===== src/rtl/zx_cartridge_mapper_pkg.sv =====
// zx_cart_pkg: shared definitions for the ZX cartridge mapper.
//   cmd_e       - command field (D[7:6]) encodings used in command mode
//   MODE_*      - values of the mapper MODE parameter
//   in_window() - decode of the cartridge ROM window from A15/A14/A13
package zx_cart_pkg;

    typedef enum logic [1:0] {
        CMD_LOAD = 2'b00,
        CMD_INC  = 2'b01,
        CMD_NOP  = 2'b10,
        CMD_LOCK = 2'b11
    } cmd_e;

    localparam int MODE_LEGACY = 0;
    localparam int MODE_CMD    = 1;

    // 8K window needs A13 low as well; 16K window ignores A13.
    function automatic logic in_window(input logic a15, input logic a14,
                                       input logic a13, input logic win_16k);
        return !a15 && !a14 && (win_16k || !a13);
    endfunction

endpackage


===== src/rtl/zx_cartridge_mapper_if.sv =====
// zx_cartridge_mapper_if: Z80 bus as seen by the cartridge mapper.
//   master - Z80 side: drives strobes, address bits and write data,
//            receives readback data/enable.
//   slave  - mapper side.
// Signals: iorq_n, rd_n, wr_n, mreq_n (active-low strobes), A7/A13/A14/A15
// (address bits), D (write data), D_out/D_oe (readback data and enable).
interface zx_cartridge_mapper_if;
    logic       iorq_n;
    logic       rd_n;
    logic       wr_n;
    logic       mreq_n;
    logic       A7;
    logic       A13;
    logic       A14;
    logic       A15;
    logic [7:0] D;
    logic [7:0] D_out;
    logic       D_oe;

    modport master (
        output iorq_n, rd_n, wr_n, mreq_n, A7, A13, A14, A15, D,
        input  D_out, D_oe
    );

    modport slave (
        input  iorq_n, rd_n, wr_n, mreq_n, A7, A13, A14, A15, D,
        output D_out, D_oe
    );
endinterface


===== src/rtl/zx_cartridge_mapper_bus_sync.sv =====
// zx_bus_sync: multi-flop synchroniser for one asynchronous active-low bus
// strobe, with rising-edge detect on the synchronised value.
//   clk, reset_n - clock, synchronous active-low reset (chain resets to 1 = idle)
//   din          - raw asynchronous input
//   dout         - synchronised level (STAGES clk late)
//   rise         - one-clk pulse when dout goes 0 -> 1
module zx_bus_sync #(
    parameter int STAGES = 2
) (
    input  logic clk,
    input  logic reset_n,
    input  logic din,
    output logic dout,
    output logic rise
);

    logic [STAGES-1:0] sync_q, sync_d;
    logic              prev_q, prev_d;

    always_comb begin
        sync_d = {sync_q[STAGES-2:0], din};
        prev_d = sync_q[STAGES-1];
    end

    always_ff @(posedge clk) begin
        if (!reset_n) begin
            sync_q <= '1;
            prev_q <= 1'b1;
        end else begin
            sync_q <= sync_d;
            prev_q <= prev_d;
        end
    end

    assign dout = sync_q[STAGES-1];
    assign rise = sync_q[STAGES-1] & ~prev_q;

endmodule


===== src/rtl/zx_cartridge_mapper.sv =====
// zx_cartridge_mapper: clocked ZX cartridge bank mapper.
// Decodes Z80 I/O writes with A7=0 (synchronised into clk) and on the end of
// each write either increments the bank (MODE=0) or executes the command in
// D[7:6] (MODE=1: load / increment / nop / lock). Reaching SELF_LOCK_VAL locks
// the mapper; only reset unlocks it. The ROM read path is combinational.
// Ports:
//   clk, reset_n - clock, synchronous active-low reset
//   bus          - Z80 bus (slave modport)
//   CR_ROM_A     - cartridge ROM bank address
//   CR_ROM_oe_n  - cartridge ROM output enable, active low
//   ZX_ROM_blk   - blocks the internal ROM while the cartridge is mapped
//   locked       - lock status
// Optional macro CART_READBACK_EN: I/O read with A7=0 returns
// {locked, 0.., bank} on bus.D_out with bus.D_oe high; otherwise both are 0.
module zx_cartridge_mapper
    import zx_cart_pkg::*;
#(
    parameter int BANK_W        = 6,
    parameter int SELF_LOCK_VAL = 63,
    parameter int MODE          = 0,
    parameter int WIN_16K       = 0,
    parameter int SYNC_STAGES   = 2
) (
    input  logic              clk,
    input  logic              reset_n,
    zx_cartridge_mapper_if.slave bus,
    output logic [BANK_W-1:0] CR_ROM_A,
    output logic              CR_ROM_oe_n,
    output logic              ZX_ROM_blk,
    output logic              locked
);

    localparam logic [BANK_W-1:0] LOCK_VAL = BANK_W'(SELF_LOCK_VAL);

    logic iorq_s, iorq_rise;
    logic wr_s, wr_rise_unused;

    zx_bus_sync #(.STAGES(SYNC_STAGES)) u_iorq_sync (
        .clk     (clk),
        .reset_n (reset_n),
        .din     (bus.iorq_n),
        .dout    (iorq_s),
        .rise    (iorq_rise)
    );

    zx_bus_sync #(.STAGES(SYNC_STAGES)) u_wr_sync (
        .clk     (clk),
        .reset_n (reset_n),
        .din     (bus.wr_n),
        .dout    (wr_s),
        .rise    (wr_rise_unused)
    );

    logic [BANK_W-1:0] bank_q, bank_d;
    logic              lock_q, lock_d;
    logic              pend_q, pend_d;
    logic [7:0]        data_q, data_d;

    logic              wr_active;
    logic              upd;
    logic [BANK_W-1:0] nxt_bank;

    // A7 is sampled raw every clk, so a mid-cycle change only blocks capture
    // from that clk on.
    assign wr_active = !iorq_s && !wr_s && !bus.A7;

    always_comb begin
        bank_d   = bank_q;
        lock_d   = lock_q;
        pend_d   = pend_q;
        data_d   = data_q;
        upd      = 1'b0;
        nxt_bank = bank_q;

        if (wr_active) begin
            pend_d = 1'b1;
            data_d = bus.D;
        end else if (iorq_rise && pend_q) begin
            pend_d = 1'b0;
            if (!lock_q) begin
                if (MODE == MODE_LEGACY) begin
                    upd      = 1'b1;
                    nxt_bank = bank_q + BANK_W'(1);
                end else begin
                    case (cmd_e'(data_q[7:6]))
                        CMD_LOAD: begin
                            upd      = 1'b1;
                            nxt_bank = data_q[BANK_W-1:0];
                        end
                        CMD_INC: begin
                            upd      = 1'b1;
                            nxt_bank = bank_q + BANK_W'(1);
                        end
                        CMD_NOP:  ;
                        CMD_LOCK: lock_d = 1'b1;
                    endcase
                end
                // Self-lock takes effect in the same clk as the bank update.
                if (upd) begin
                    bank_d = nxt_bank;
                    if (nxt_bank == LOCK_VAL) lock_d = 1'b1;
                end
            end
        end
    end

    always_ff @(posedge clk) begin
        if (!reset_n) begin
            bank_q <= '0;
            lock_q <= 1'b0;
            pend_q <= 1'b0;
            data_q <= '0;
        end else begin
            bank_q <= bank_d;
            lock_q <= lock_d;
            pend_q <= pend_d;
            data_q <= data_d;
        end
    end

    // Read path uses the raw bus so it meets Z80 memory timing.
    logic in_win;
    assign in_win      = in_window(bus.A15, bus.A14, bus.A13, WIN_16K != 0);
    assign ZX_ROM_blk  = !lock_q && in_win && !bus.mreq_n;
    assign CR_ROM_oe_n = !(ZX_ROM_blk && !bus.rd_n);
    assign CR_ROM_A    = bank_q;
    assign locked      = lock_q;

`ifdef CART_READBACK_EN
    logic [7:0] rb_data;
    always_comb begin
        rb_data             = '0;
        rb_data[BANK_W-1:0] = bank_q;
        rb_data[7]          = lock_q;
    end
    assign bus.D_out = rb_data;
    assign bus.D_oe  = !bus.iorq_n && !bus.rd_n && !bus.A7;
`else
    assign bus.D_out = 8'h00;
    assign bus.D_oe  = 1'b0;
`endif

endmodule


===== src/flat_wrapper.sv =====
// flat-port wrapper written by rule: the top's interface ports become plain ports
module zx_cartridge_mapper_flat import zx_cart_pkg::*;
#(
    parameter int BANK_W        = 6,
    parameter int SELF_LOCK_VAL = 63,
    parameter int MODE          = 0,
    parameter int WIN_16K       = 0,
    parameter int SYNC_STAGES   = 2
)
  (clk, reset_n, CR_ROM_A, CR_ROM_oe_n, ZX_ROM_blk, locked, bus_iorq_n, bus_rd_n, bus_wr_n, bus_mreq_n, bus_A7, bus_A13, bus_A14, bus_A15, bus_D, bus_D_out, bus_D_oe);
  zx_cartridge_mapper_if bus_i ();
  input  logic clk;
  input  logic reset_n;
  output logic [BANK_W-1:0] CR_ROM_A;
  output logic CR_ROM_oe_n;
  output logic ZX_ROM_blk;
  output logic locked;
  input wire logic [$bits(bus_i.iorq_n)-1:0] bus_iorq_n;
  input wire logic [$bits(bus_i.rd_n)-1:0] bus_rd_n;
  input wire logic [$bits(bus_i.wr_n)-1:0] bus_wr_n;
  input wire logic [$bits(bus_i.mreq_n)-1:0] bus_mreq_n;
  input wire logic [$bits(bus_i.A7)-1:0] bus_A7;
  input wire logic [$bits(bus_i.A13)-1:0] bus_A13;
  input wire logic [$bits(bus_i.A14)-1:0] bus_A14;
  input wire logic [$bits(bus_i.A15)-1:0] bus_A15;
  input wire logic [$bits(bus_i.D)-1:0] bus_D;
  output wire logic [$bits(bus_i.D_out)-1:0] bus_D_out;
  output wire logic [$bits(bus_i.D_oe)-1:0] bus_D_oe;
  assign bus_i.iorq_n = bus_iorq_n;
  assign bus_i.rd_n = bus_rd_n;
  assign bus_i.wr_n = bus_wr_n;
  assign bus_i.mreq_n = bus_mreq_n;
  assign bus_i.A7 = bus_A7;
  assign bus_i.A13 = bus_A13;
  assign bus_i.A14 = bus_A14;
  assign bus_i.A15 = bus_A15;
  assign bus_i.D = bus_D;
  assign bus_D_out = bus_i.D_out;
  assign bus_D_oe = bus_i.D_oe;
  zx_cartridge_mapper #(.BANK_W(BANK_W), .SELF_LOCK_VAL(SELF_LOCK_VAL), .MODE(MODE), .WIN_16K(WIN_16K), .SYNC_STAGES(SYNC_STAGES)) u_core (.clk(clk), .reset_n(reset_n), .bus(bus_i), .CR_ROM_A(CR_ROM_A), .CR_ROM_oe_n(CR_ROM_oe_n), .ZX_ROM_blk(ZX_ROM_blk), .locked(locked));
endmodule

===== config.mk =====
export PLATFORM = ihp-sg13g2
export DESIGN_NAME = zx_cartridge_mapper_flat
export DESIGN_NICKNAME = d
export VERILOG_FILES = /design/src/rtl/zx_cartridge_mapper_pkg.sv /design/src/rtl/zx_cartridge_mapper_if.sv /design/src/rtl/zx_cartridge_mapper_bus_sync.sv /design/src/rtl/zx_cartridge_mapper.sv /design/src/flat_wrapper.sv
export SDC_FILE = /design/constraint.sdc
export NUM_CORES = 1
export LEC_CHECK = 0
export ABC_AREA = 1
export BUFFER_PORTS_ARGS = -buffer_cell sg13g2_buf_2
export CORE_AREA = 20 20 83 86
export DETAILED_ROUTE_END_ITERATION = 16
export DIE_AREA = 0 0 103 106
export PLACE_DENSITY_LB_ADDON = 0.12
export SETUP_SLACK_MARGIN = 0.15
export SLEW_MARGIN = 40
export SYNTH_ARGS = -nofsm -noshare
export SYNTH_HDL_FRONTEND = slang
export SYNTH_SLANG_ARGS = --single-unit

===== constraint.sdc =====
create_clock -name clk -period 0.9 [get_ports clk]
set_input_delay 0.18 -clock clk [delete_from_list [all_inputs] [get_ports clk]]
set_output_delay 0.18 -clock clk [all_outputs]
set_load 0.1 [all_outputs]

==> run metrics, run 1 <==
final worst slack -0.0428 ns; Clock Root Buffer buf_2; Worst-Margin Slew about 0.13 ns; fin cells 123; Mean Syn Cell Area roughly 16 um^2; worst-skew pair later-pin latency 0.17 ns; Post-Place Cell Area 0.00153 mm^2; CTS tree built; Tmin final 0.943 ns; Metal4 routed WL approximately 10 um; fin. max-slew vios 0; Hold Fails Final Rpt 0; #FFs+latches synth 13; Ys Warns 1; flop-to-flop setup slack 0.08 ns; Mapped Cells 71; violated checks setup timing; f_max 1060 MHz; max-fanout violation count 0; Vias/cell roughly 4; nets@finish approximately 140; Req. time, crit path 0.72 ns; Placer Congestion between 0.5 and 0.6; outcome complete, but fails checks; IO Pins 36; Critical Path AT 0.76 ns; share of layout cells above drive strength 1 0.415; vias in the first global route roughly 560; Cell Area, Synth 0.00113 mm^2; cell-internal power roughly 0.00086 W; area delta synth->final 62.2%; largest net degree at the start of global routing 8; Top Metal Used Metal4; GRT Total Usage 0.0308; DR WL Metal3 about 1000 um; die width ~100 um; utilization of the core after routing 0.484; total CTS buffers 3; antenna violations before repair 0; R2R cell count 6; relative slew slack 0.949; unrepaired setup endpoints after global routing yes; Crit Path Category register to primary output; sw power ~0.00022 W; antenna-violating nets left 0; DRC Markers 0; reg2reg end u_core.CR_ROM_A[1]; Die H 106 um; Longest Clk Path Bufs 2; Metal2 wire length approximately 1200 um; Initial Util 0.299; Sw Ratio 0.202; Seq pwr share 0.708; Cells on Worst Hold Path 2; P_leak approximately 130 nW; first-pass GRT wire length ~3500 um; DIE AREA 0.0109 mm^2; maxcap violations 0; GRT overflow 0; Hold Path End u_core.u_iorq_sync.sync_q[0]; # setup viols final 2; Yosys cell types 18; Finished Cell Area 0.00183 mm^2; P per Cell Area ~600 mW/mm^2; Clock Sinks 13; crit-path max FO 2; hold buffer count at cts 0; Max VDD drop roughly 7 mV; number of well taps 0; Startpoint Class register; final WL around 2300 um; most frequent cells in the layout buf_2 (15), buf_1 (15), tiehi (13); port bufs 18; hold_ws about 0.16 ns; fin crit share 1.05; Antenna Cells 0; Worst setup EP type primary output; sequential fraction of the synthesis area 0.565; worst hold path type input pin to register; TritonRoute pass-1 iters 4; DPL Wire Length about 1700 um; DP Cell Count 104; worst r2r src u_core.u_iorq_sync.prev_q; Iteration-0 DRC Markers 21; H-tree lvl count 1; Worst Hold Launch bus_iorq_n; Clk network pwr share 0.172; # rows 16; setup_tns -0.0792 ns; combinational power share 0.119; via count about 510; routed length per instance 18.3 um; Core ar. about 0.0038 mm^2; skew final about 0.0037 ns; clk slew on worst S/H paths around 0.08 ns
-- sequential cells by signal (all words and copies together), names as in the netlist --
signal	flops
u_core.u_iorq_sync.sync_q	2
u_core.u_iorq_sync.prev_q	1
u_core.locked	1
u_core.CR_ROM_A	6
u_core.pend_q	1
u_core.u_wr_sync.sync_q	2
-- critical path: stages, from the launching register on --
cell      delay, ns
dfrbpq_2       0.21
nor4_2         0.10
nand2b_1       0.15
buf_16         0.13
-- power by group through the flow --
stage / Sequential (W) / Clock (W) / Combinational [W]
after floorplan: 0.000779 / 0 / 0.000106
after global placement: 0.000779 / 0 / 0.000123
after detailed placement: 0.000780 / 0 / 0.000124
after CTS: 0.000762 / 0.000199 / 0.000126
after global routing: 0.000761 / 0.000220 / 0.000137
final: 0.000764 / 0.000186 / 0.000129
-- synth_stat cells (all sizes together) --
| master | n | area share |
|---|---|---|
| a21oi | 7 | 0.056 |
| buf | 10 | 0.064 |
| dfrbpq | 13 | 0.57 |
| inv | 4 | 0.019 |
| nand2 | 10 | 0.064 |
| nand2b | 7 | 0.056 |
| nand3 | 2 | 0.016 |
| nand3b | 1 | 0.011 |
| nor2 | 6 | 0.042 |
| nor3 | 5 | 0.053 |
| nor4 | 1 | 0.0097 |
| o21ai | 1 | 0.0081 |
| or2 | 1 | 0.0081 |
| tiehi | 1 | 0.0064 |
| tielo | 1 | 0.0064 |
| xnor2 | 1 | 0.013 |
-- per-layer routing --
metal / track usage / up-vias
Metal4: 0 / 0
Metal2: 0.0782 / 190
Metal5: 0 / -
Metal3: 0.0494 / 2
Metal1: - / 313
-- worst max path at each step --
stage	slack [ns]	start	cells past startpoint	end
floorplan	-1.14	u_core.locked	2	CR_ROM_oe_n
global placement	-0.001	bus_A14	5	CR_ROM_oe_n
detailed placement	-0.03	bus_A14	5	CR_ROM_oe_n
CTS	-0.07	u_core.locked	3	CR_ROM_oe_n
global route	-0.09	u_core.locked	4	ZX_ROM_blk
finish	-0.04	u_core.locked	3	CR_ROM_oe_n
-- through the flow --
| stage | total power, W | setup slack, ns |
|---|---|---|
| final | 0.00108 | -0.0428 |
| after global routing | 0.00112 | -0.0894 |
| after CTS | 0.00109 | -0.0653 |
| after detailed placement | 0.000903 | -0.0318 |
| after global placement | 0.000902 | -0.00133 |
| after floorplan | 0.000885 | -1.14 |
-- cells by family (layout without fill, tap and decap cells) --
group	Yosys count	count (layout)	synth area share
xor gates and xnor gates	1	1	0.0129
other	2	22	0.0129
buffers and inverters	14	46	0.0837
DFF	13	13	0.565
and+or+nand+nor	33	33	0.261
AOI/OAI and AO/OA	8	8	0.0644
-- timing repair --
item                       CTS  global route
setup buffers                8             7
resized for setup           17             8
setup endpoints to repair   15            14
pin swaps                    8             4
-- final cells by class --
| class | count | area (um^2) |
|---|---|---|
| fillers | 234 | 1950 |
| flip-flops and latches | 13 | 651 |
| repair buffers | 38 | 512 |
| multi-input cells | 42 | 448 |
| tie cells | 22 | 160 |
| clock buffers | 3 | 27.2 |
| inverters | 4 | 23.6 |
| clock inverters | 1 | 5.44 |
Power figures use the tool's default switching activity.
==> inputs of run 2 (changes only) <==
--- a/config.mk
+++ b/config.mk
@@ -7,6 +7,7 @@
 export LEC_CHECK = 0
 export ABC_AREA = 1
 export BUFFER_PORTS_ARGS = -buffer_cell sg13g2_buf_2
+export CAP_MARGIN = 0
 export CORE_AREA = 20 20 83 86
 export DETAILED_ROUTE_END_ITERATION = 16
 export DIE_AREA = 0 0 103 106
==> constraint.sdc (replaced) <==
create_clock -name clk -period 0.9 [get_ports clk]
set_input_delay 0.09 -clock clk [delete_from_list [all_inputs] [get_ports clk]]
set_output_delay 0.09 -clock clk [all_outputs]
set_load 0.1 [all_outputs]
==> run metrics, run 2 (synthesis results as in run 1) <==
Placer Congestion around 0.53; Hold Fails Final Rpt 0; P_leak approximately 140 nW; antenna violations before repair 0; CTS tree built; most frequent cells in the layout buf_2 (18), tiehi (13), tielo (9); utilization of the core after routing 0.429; Worst path top cell family by delay simple AND/OR/NAND/NOR gates; Metal2 wire length 1200 um; first-pass GRT wire length between 3000 and 4000 um; combinational power share 0.114; Startpoint Class register; antenna-violating nets left 0; H-tree lvl count 1; port bufs 18; number of well taps 0; DPL Wire Length between 1500 and 2000 um; share of layout cells above drive strength 1 0.430; TritonRoute pass-1 iters 2; DIE AREA about 0.011 mm^2; max reg flops 6; Worst setup EP type primary output; Crit Path Category register to primary output; area delta synth->final 43.6%; Critical Path AT ~0.74 ns; maxcap violations 0; Longest Clk Path Bufs 2; Clk network pwr share 0.173; worst hold path type input pin to register; Seq pwr share 0.713; WP depth 3; Worst-Margin Slew 0.218 ns; buffers and inverters on the worst path 1; Filler Cells Inserted 252; commonest non-fill, non-tap cell in the layout buf_2; slowest stage delay, CP 0.21 ns; vias in the first global route about 520; P per Cell Area between 600 and 700 mW/mm^2; # setup viols final 0; largest net degree at the start of global routing 8; # rows 16; Req. time, crit path around 0.81 ns; cell-internal power ~0.00085 W; crit-path max FO 2; Cells on Worst Hold Path 2; setup_tns 0 ns; worst r2r src u_core.u_iorq_sync.sync_q[1]; final worst slack just under 0.07 ns; final WL roughly 2200 um; GRT Total Usage 0.0291; fin. max-slew vios 0; Tmin final roughly 0.83 ns; Metal4 routed WL 0 um; IO Pins 36; slowest stage cell, crit path dfrbpq_2; routed length per instance roughly 19 um; CP startpoint u_core.locked; Vias/cell just over 4; Clock Root Buffer buf_2; footprint of the multi-input gates between 400 and 500 um^2; Core ar. between 0.003 and 0.004 mm^2; via count around 470; Antenna Cells 0; Initial Util 0.299; Clock Sinks 13; GRT overflow 0; sw power roughly 0.00022 W; skew final between 0.0005 and 0.0006 ns; nets@finish roughly 130; Setup Slack @ Placement between 0.06 and 0.07 ns; clk slew on worst S/H paths 0.07 ns; total CTS buffers 3; hold buffer count at cts 0; Die H ~110 um; Worst Hold Launch bus_iorq_n; die width 103 um; f_max approximately 1200 MHz; DR WL Metal3 997 um; worst-skew pair later-pin latency approximately 0.17 ns; Sequential Area 650 um^2; worst-path cell chain nor4_2, nand2b_1, buf_8; DRC Markers 0; R2R cell count 5; fin crit share 0.924; max-fanout violation count 0; Max VDD drop around 3.9 mV; Sw Ratio 0.202; unrepaired setup endpoints after global routing yes; relative slew slack 0.913; Iteration-0 DRC Markers 5; outcome finished, final reports clean
-- run 2: worst paths after layout --
kind	end	slack [ns]
setup reg to reg	u_core.CR_ROM_A[1]	0.08
hold reg to reg	u_core.u_iorq_sync.sync_q[1]	0.28
setup / recovery	CR_ROM_oe_n	0.07
hold / removal	u_core.u_iorq_sync.sync_q[0]	0.07
-- run 2: metal layers --
metal	vias to the layer above	track usage	share of wire
Metal1	292	-	-
Metal4	0	0	0
Metal2	182	0.0740	0.55
Metal5	-	0	0
Metal3	0	0.0464	0.45
-- run 2: power groups by stage --
| stage | sequential, W | combinational (W) | clock [W] |
|---|---|---|---|
| 6_report | 0.000764 | 0.000122 | 0.000185 |
| 4_1_cts | 0.000762 | 0.000119 | 0.000200 |
| 5_1_grt | 0.000761 | 0.000129 | 0.000214 |
| 2_1_floorplan | 0.000779 | 0.000106 | 0 |
| 3_5_place_dp | 0.000780 | 0.000117 | 0 |
| 3_3_place_gp | 0.000779 | 0.000116 | 0 |
-- run 2: per-stage QoR --
step           cell area [um^2]  total power, W  hold slack, ns  instances
2_1_floorplan              1320        0.000885           0.187         91
3_3_place_gp               1450        0.000895           0.250        103
3_5_place_dp               1450        0.000896           0.253        103
4_1_cts                    1580         0.00108          0.0589        114
5_1_grt                    1620         0.00110          0.0523        114
6_report                   1620         0.00107          0.0697        114
-- run 2: what timing repair did --
| item | CTS | global route |
|---|---|---|
| setup buffers | 7 | 0 |
| endpoints found under the setup margin | 9 | 12 |
| gates resized for setup | 8 | 8 |
| pin swaps | 7 | 1 |
-- run 2: worst register-to-register path, delay by kind of cell (launching register included) --
family / cells / stage delay [ns]
buf+inv: 1 / 0.10
simple gates: 3 / 0.30
flops: 1 / 0.20
compound gates: 1 / 0.09
-- run 2: final cells by class --
| class | instances | area share |
|---|---|---|
| inverters | 4 | 0.0146 |
| clock buffers | 3 | 0.0168 |
| clock inverters | 1 | 0.00336 |
| multi-input cells | 42 | 0.280 |
| flip-flops and latches | 13 | 0.401 |
| repair buffers | 29 | 0.185 |
| tie cells | 22 | 0.0987 |
==> inputs of run 3 (changes only) <==
--- a/config.mk
+++ b/config.mk
@@ -6,11 +6,11 @@
 export NUM_CORES = 1
 export LEC_CHECK = 0
 export ABC_AREA = 1
-export BUFFER_PORTS_ARGS = -buffer_cell sg13g2_buf_2
 export CAP_MARGIN = 0
 export CORE_AREA = 20 20 83 86
 export DETAILED_ROUTE_END_ITERATION = 16
 export DIE_AREA = 0 0 103 106
+export DONT_BUFFER_PORTS = 1
 export PLACE_DENSITY_LB_ADDON = 0.12
 export SETUP_SLACK_MARGIN = 0.15
 export SLEW_MARGIN = 40
==> run metrics, run 3 (synthesis results as in run 1) <==
Worst setup EP type primary output; Initial Util 0.299; Req. time, crit path 0.81 ns; utilization of the core after routing 0.434; total CTS buffers 3; outcome finished, final reports clean; Metal4 routed WL 0 um; DR WL Metal3 around 1000 um; area delta synth->final 45.2%; total power between 0.001 and 0.0015 W; fin. max-slew vios 0; Core ar. roughly 0.0038 mm^2; P_leak approximately 140 nW; largest net degree at the start of global routing 9; maxcap violations 0; setup_tns 0 ns; Vias/cell around 4.4; DIE AREA about 0.011 mm^2; sw power around 0.00021 W; Startpoint Class register; cell-internal power 0.000855 W; Iteration-0 DRC Markers 14; hold_ws between 0.03 and 0.04 ns; Placer Congestion between 0.5 and 0.6; Tmin final between 0.8 and 0.9 ns; unrepaired setup endpoints after global routing yes; Worst path top cell family by delay simple AND/OR/NAND/NOR gates; share of layout cells above drive strength 1 0.385; f_max 1190 MHz; TritonRoute pass-1 iters 4; worst-path cell chain nor4_2, nand2b_1, buf_8; IO Pins 36; DPL Wire Length around 1700 um; Critical Path AT roughly 0.75 ns; max reg flops 6; slowest stage cell, crit path dfrbpq_2; number of well taps 0; vias in the first global route about 550; Sw Ratio 0.200; first-pass GRT wire length ~3600 um; crit-path max FO 2; Clock Root Buffer buf_2; H-tree lvl count 1; via count roughly 490; slowest stage delay, CP ~0.2 ns; Metal2 wire length around 1200 um; combinational power share 0.113; GRT Total Usage 0.0313; worst hold path type input pin to register; Antenna Cells 0; die width approximately 100 um; Die H around 110 um; Longest Clk Path Bufs 2; buffers and inverters on the worst path 1; DRC Markers 0; flop-to-flop setup slack about 0.09 ns; Hold Fails Final Rpt 0; Clock Sinks 13; # setup viols final 0; antenna-violating nets left 0; skew final about 0.003 ns; GRT overflow 0; port bufs 0; most frequent cells in the layout tiehi (13), tielo (9), buf_2 (8); fin crit share 0.933; final WL about 2200 um; Clk network pwr share 0.173; relative slew slack 0.914; commonest non-fill, non-tap cell in the layout tiehi; antenna violations before repair 0; max-fanout violation count 0; worst-skew pair later-pin latency between 0.15 and 0.2 ns; Max VDD drop 4.26 mV; Crit Path Category register to primary output; # rows 16; routed length per instance roughly 20 um; clk slew on worst S/H paths ~0.070 ns; P per Cell Area ~650 mW/mm^2; Seq pwr share 0.714; nets@finish roughly 130; Worst-Margin Slew about 0.22 ns; CTS tree built
[run 3: per-layer routing]
layer   vias up  track usage  part of all wire
Metal3        0       0.0487              0.46
Metal1      285            -                 -
Metal5        -            0                 0
Metal4        0            0                 0
Metal2      200       0.0814              0.54
[run 3: worst paths after layout]
path	start	end	cells after the start
setup / recovery	u_core.locked	CR_ROM_oe_n	3
hold / removal	reset_n	u_core.locked	2
setup reg to reg	u_core.pend_q	u_core.CR_ROM_A[5]	7
hold reg to reg	u_core.u_wr_sync.sync_q[0]	u_core.u_wr_sync.sync_q[1]	1
[run 3: what timing repair did]
item,4_1_cts,5_1_grt
resized for setup,6,13
hold buffers,3,1
endpoints found under the setup margin,9,13
hold endpoints to repair,8,1
setup buffers,6,1
pin swaps,5,1
[run 3: through the flow]
step	setup WS [ns]	cells	cell area, um^2
3_5_place_dp	0.0728	94	1370
3_3_place_gp	0.0777	94	1370
6_report	0.0607	109	1640
2_1_floorplan	-1.05	91	1320
5_1_grt	-0.0281	109	1640
4_1_cts	0.0381	107	1530
[run 3: area by class of cell]
| type | instances | area (um^2) |
|---|---|---|
| fill | 243 | 2140 |
| timing repair buffer | 24 | 314 |
| sequential | 13 | 650 |
| tie | 22 | 160 |
| clock buffer | 3 | 27.2 |
| inverter | 4 | 23.6 |
| clock inverter | 1 | 5.44 |
| multi-input combinational | 42 | 457 |
[run 3: power groups by stage]
stage / clock [W] / combinational, W / sequential, W
2_1_floorplan: 0 / 0.000106 / 0.000779
3_3_place_gp: 0 / 0.0000984 / 0.000780
3_5_place_dp: 0 / 0.0000991 / 0.000779
4_1_cts: 0.000198 / 0.000113 / 0.000762
5_1_grt: 0.000220 / 0.000128 / 0.000760
6_report: 0.000185 / 0.000120 / 0.000764
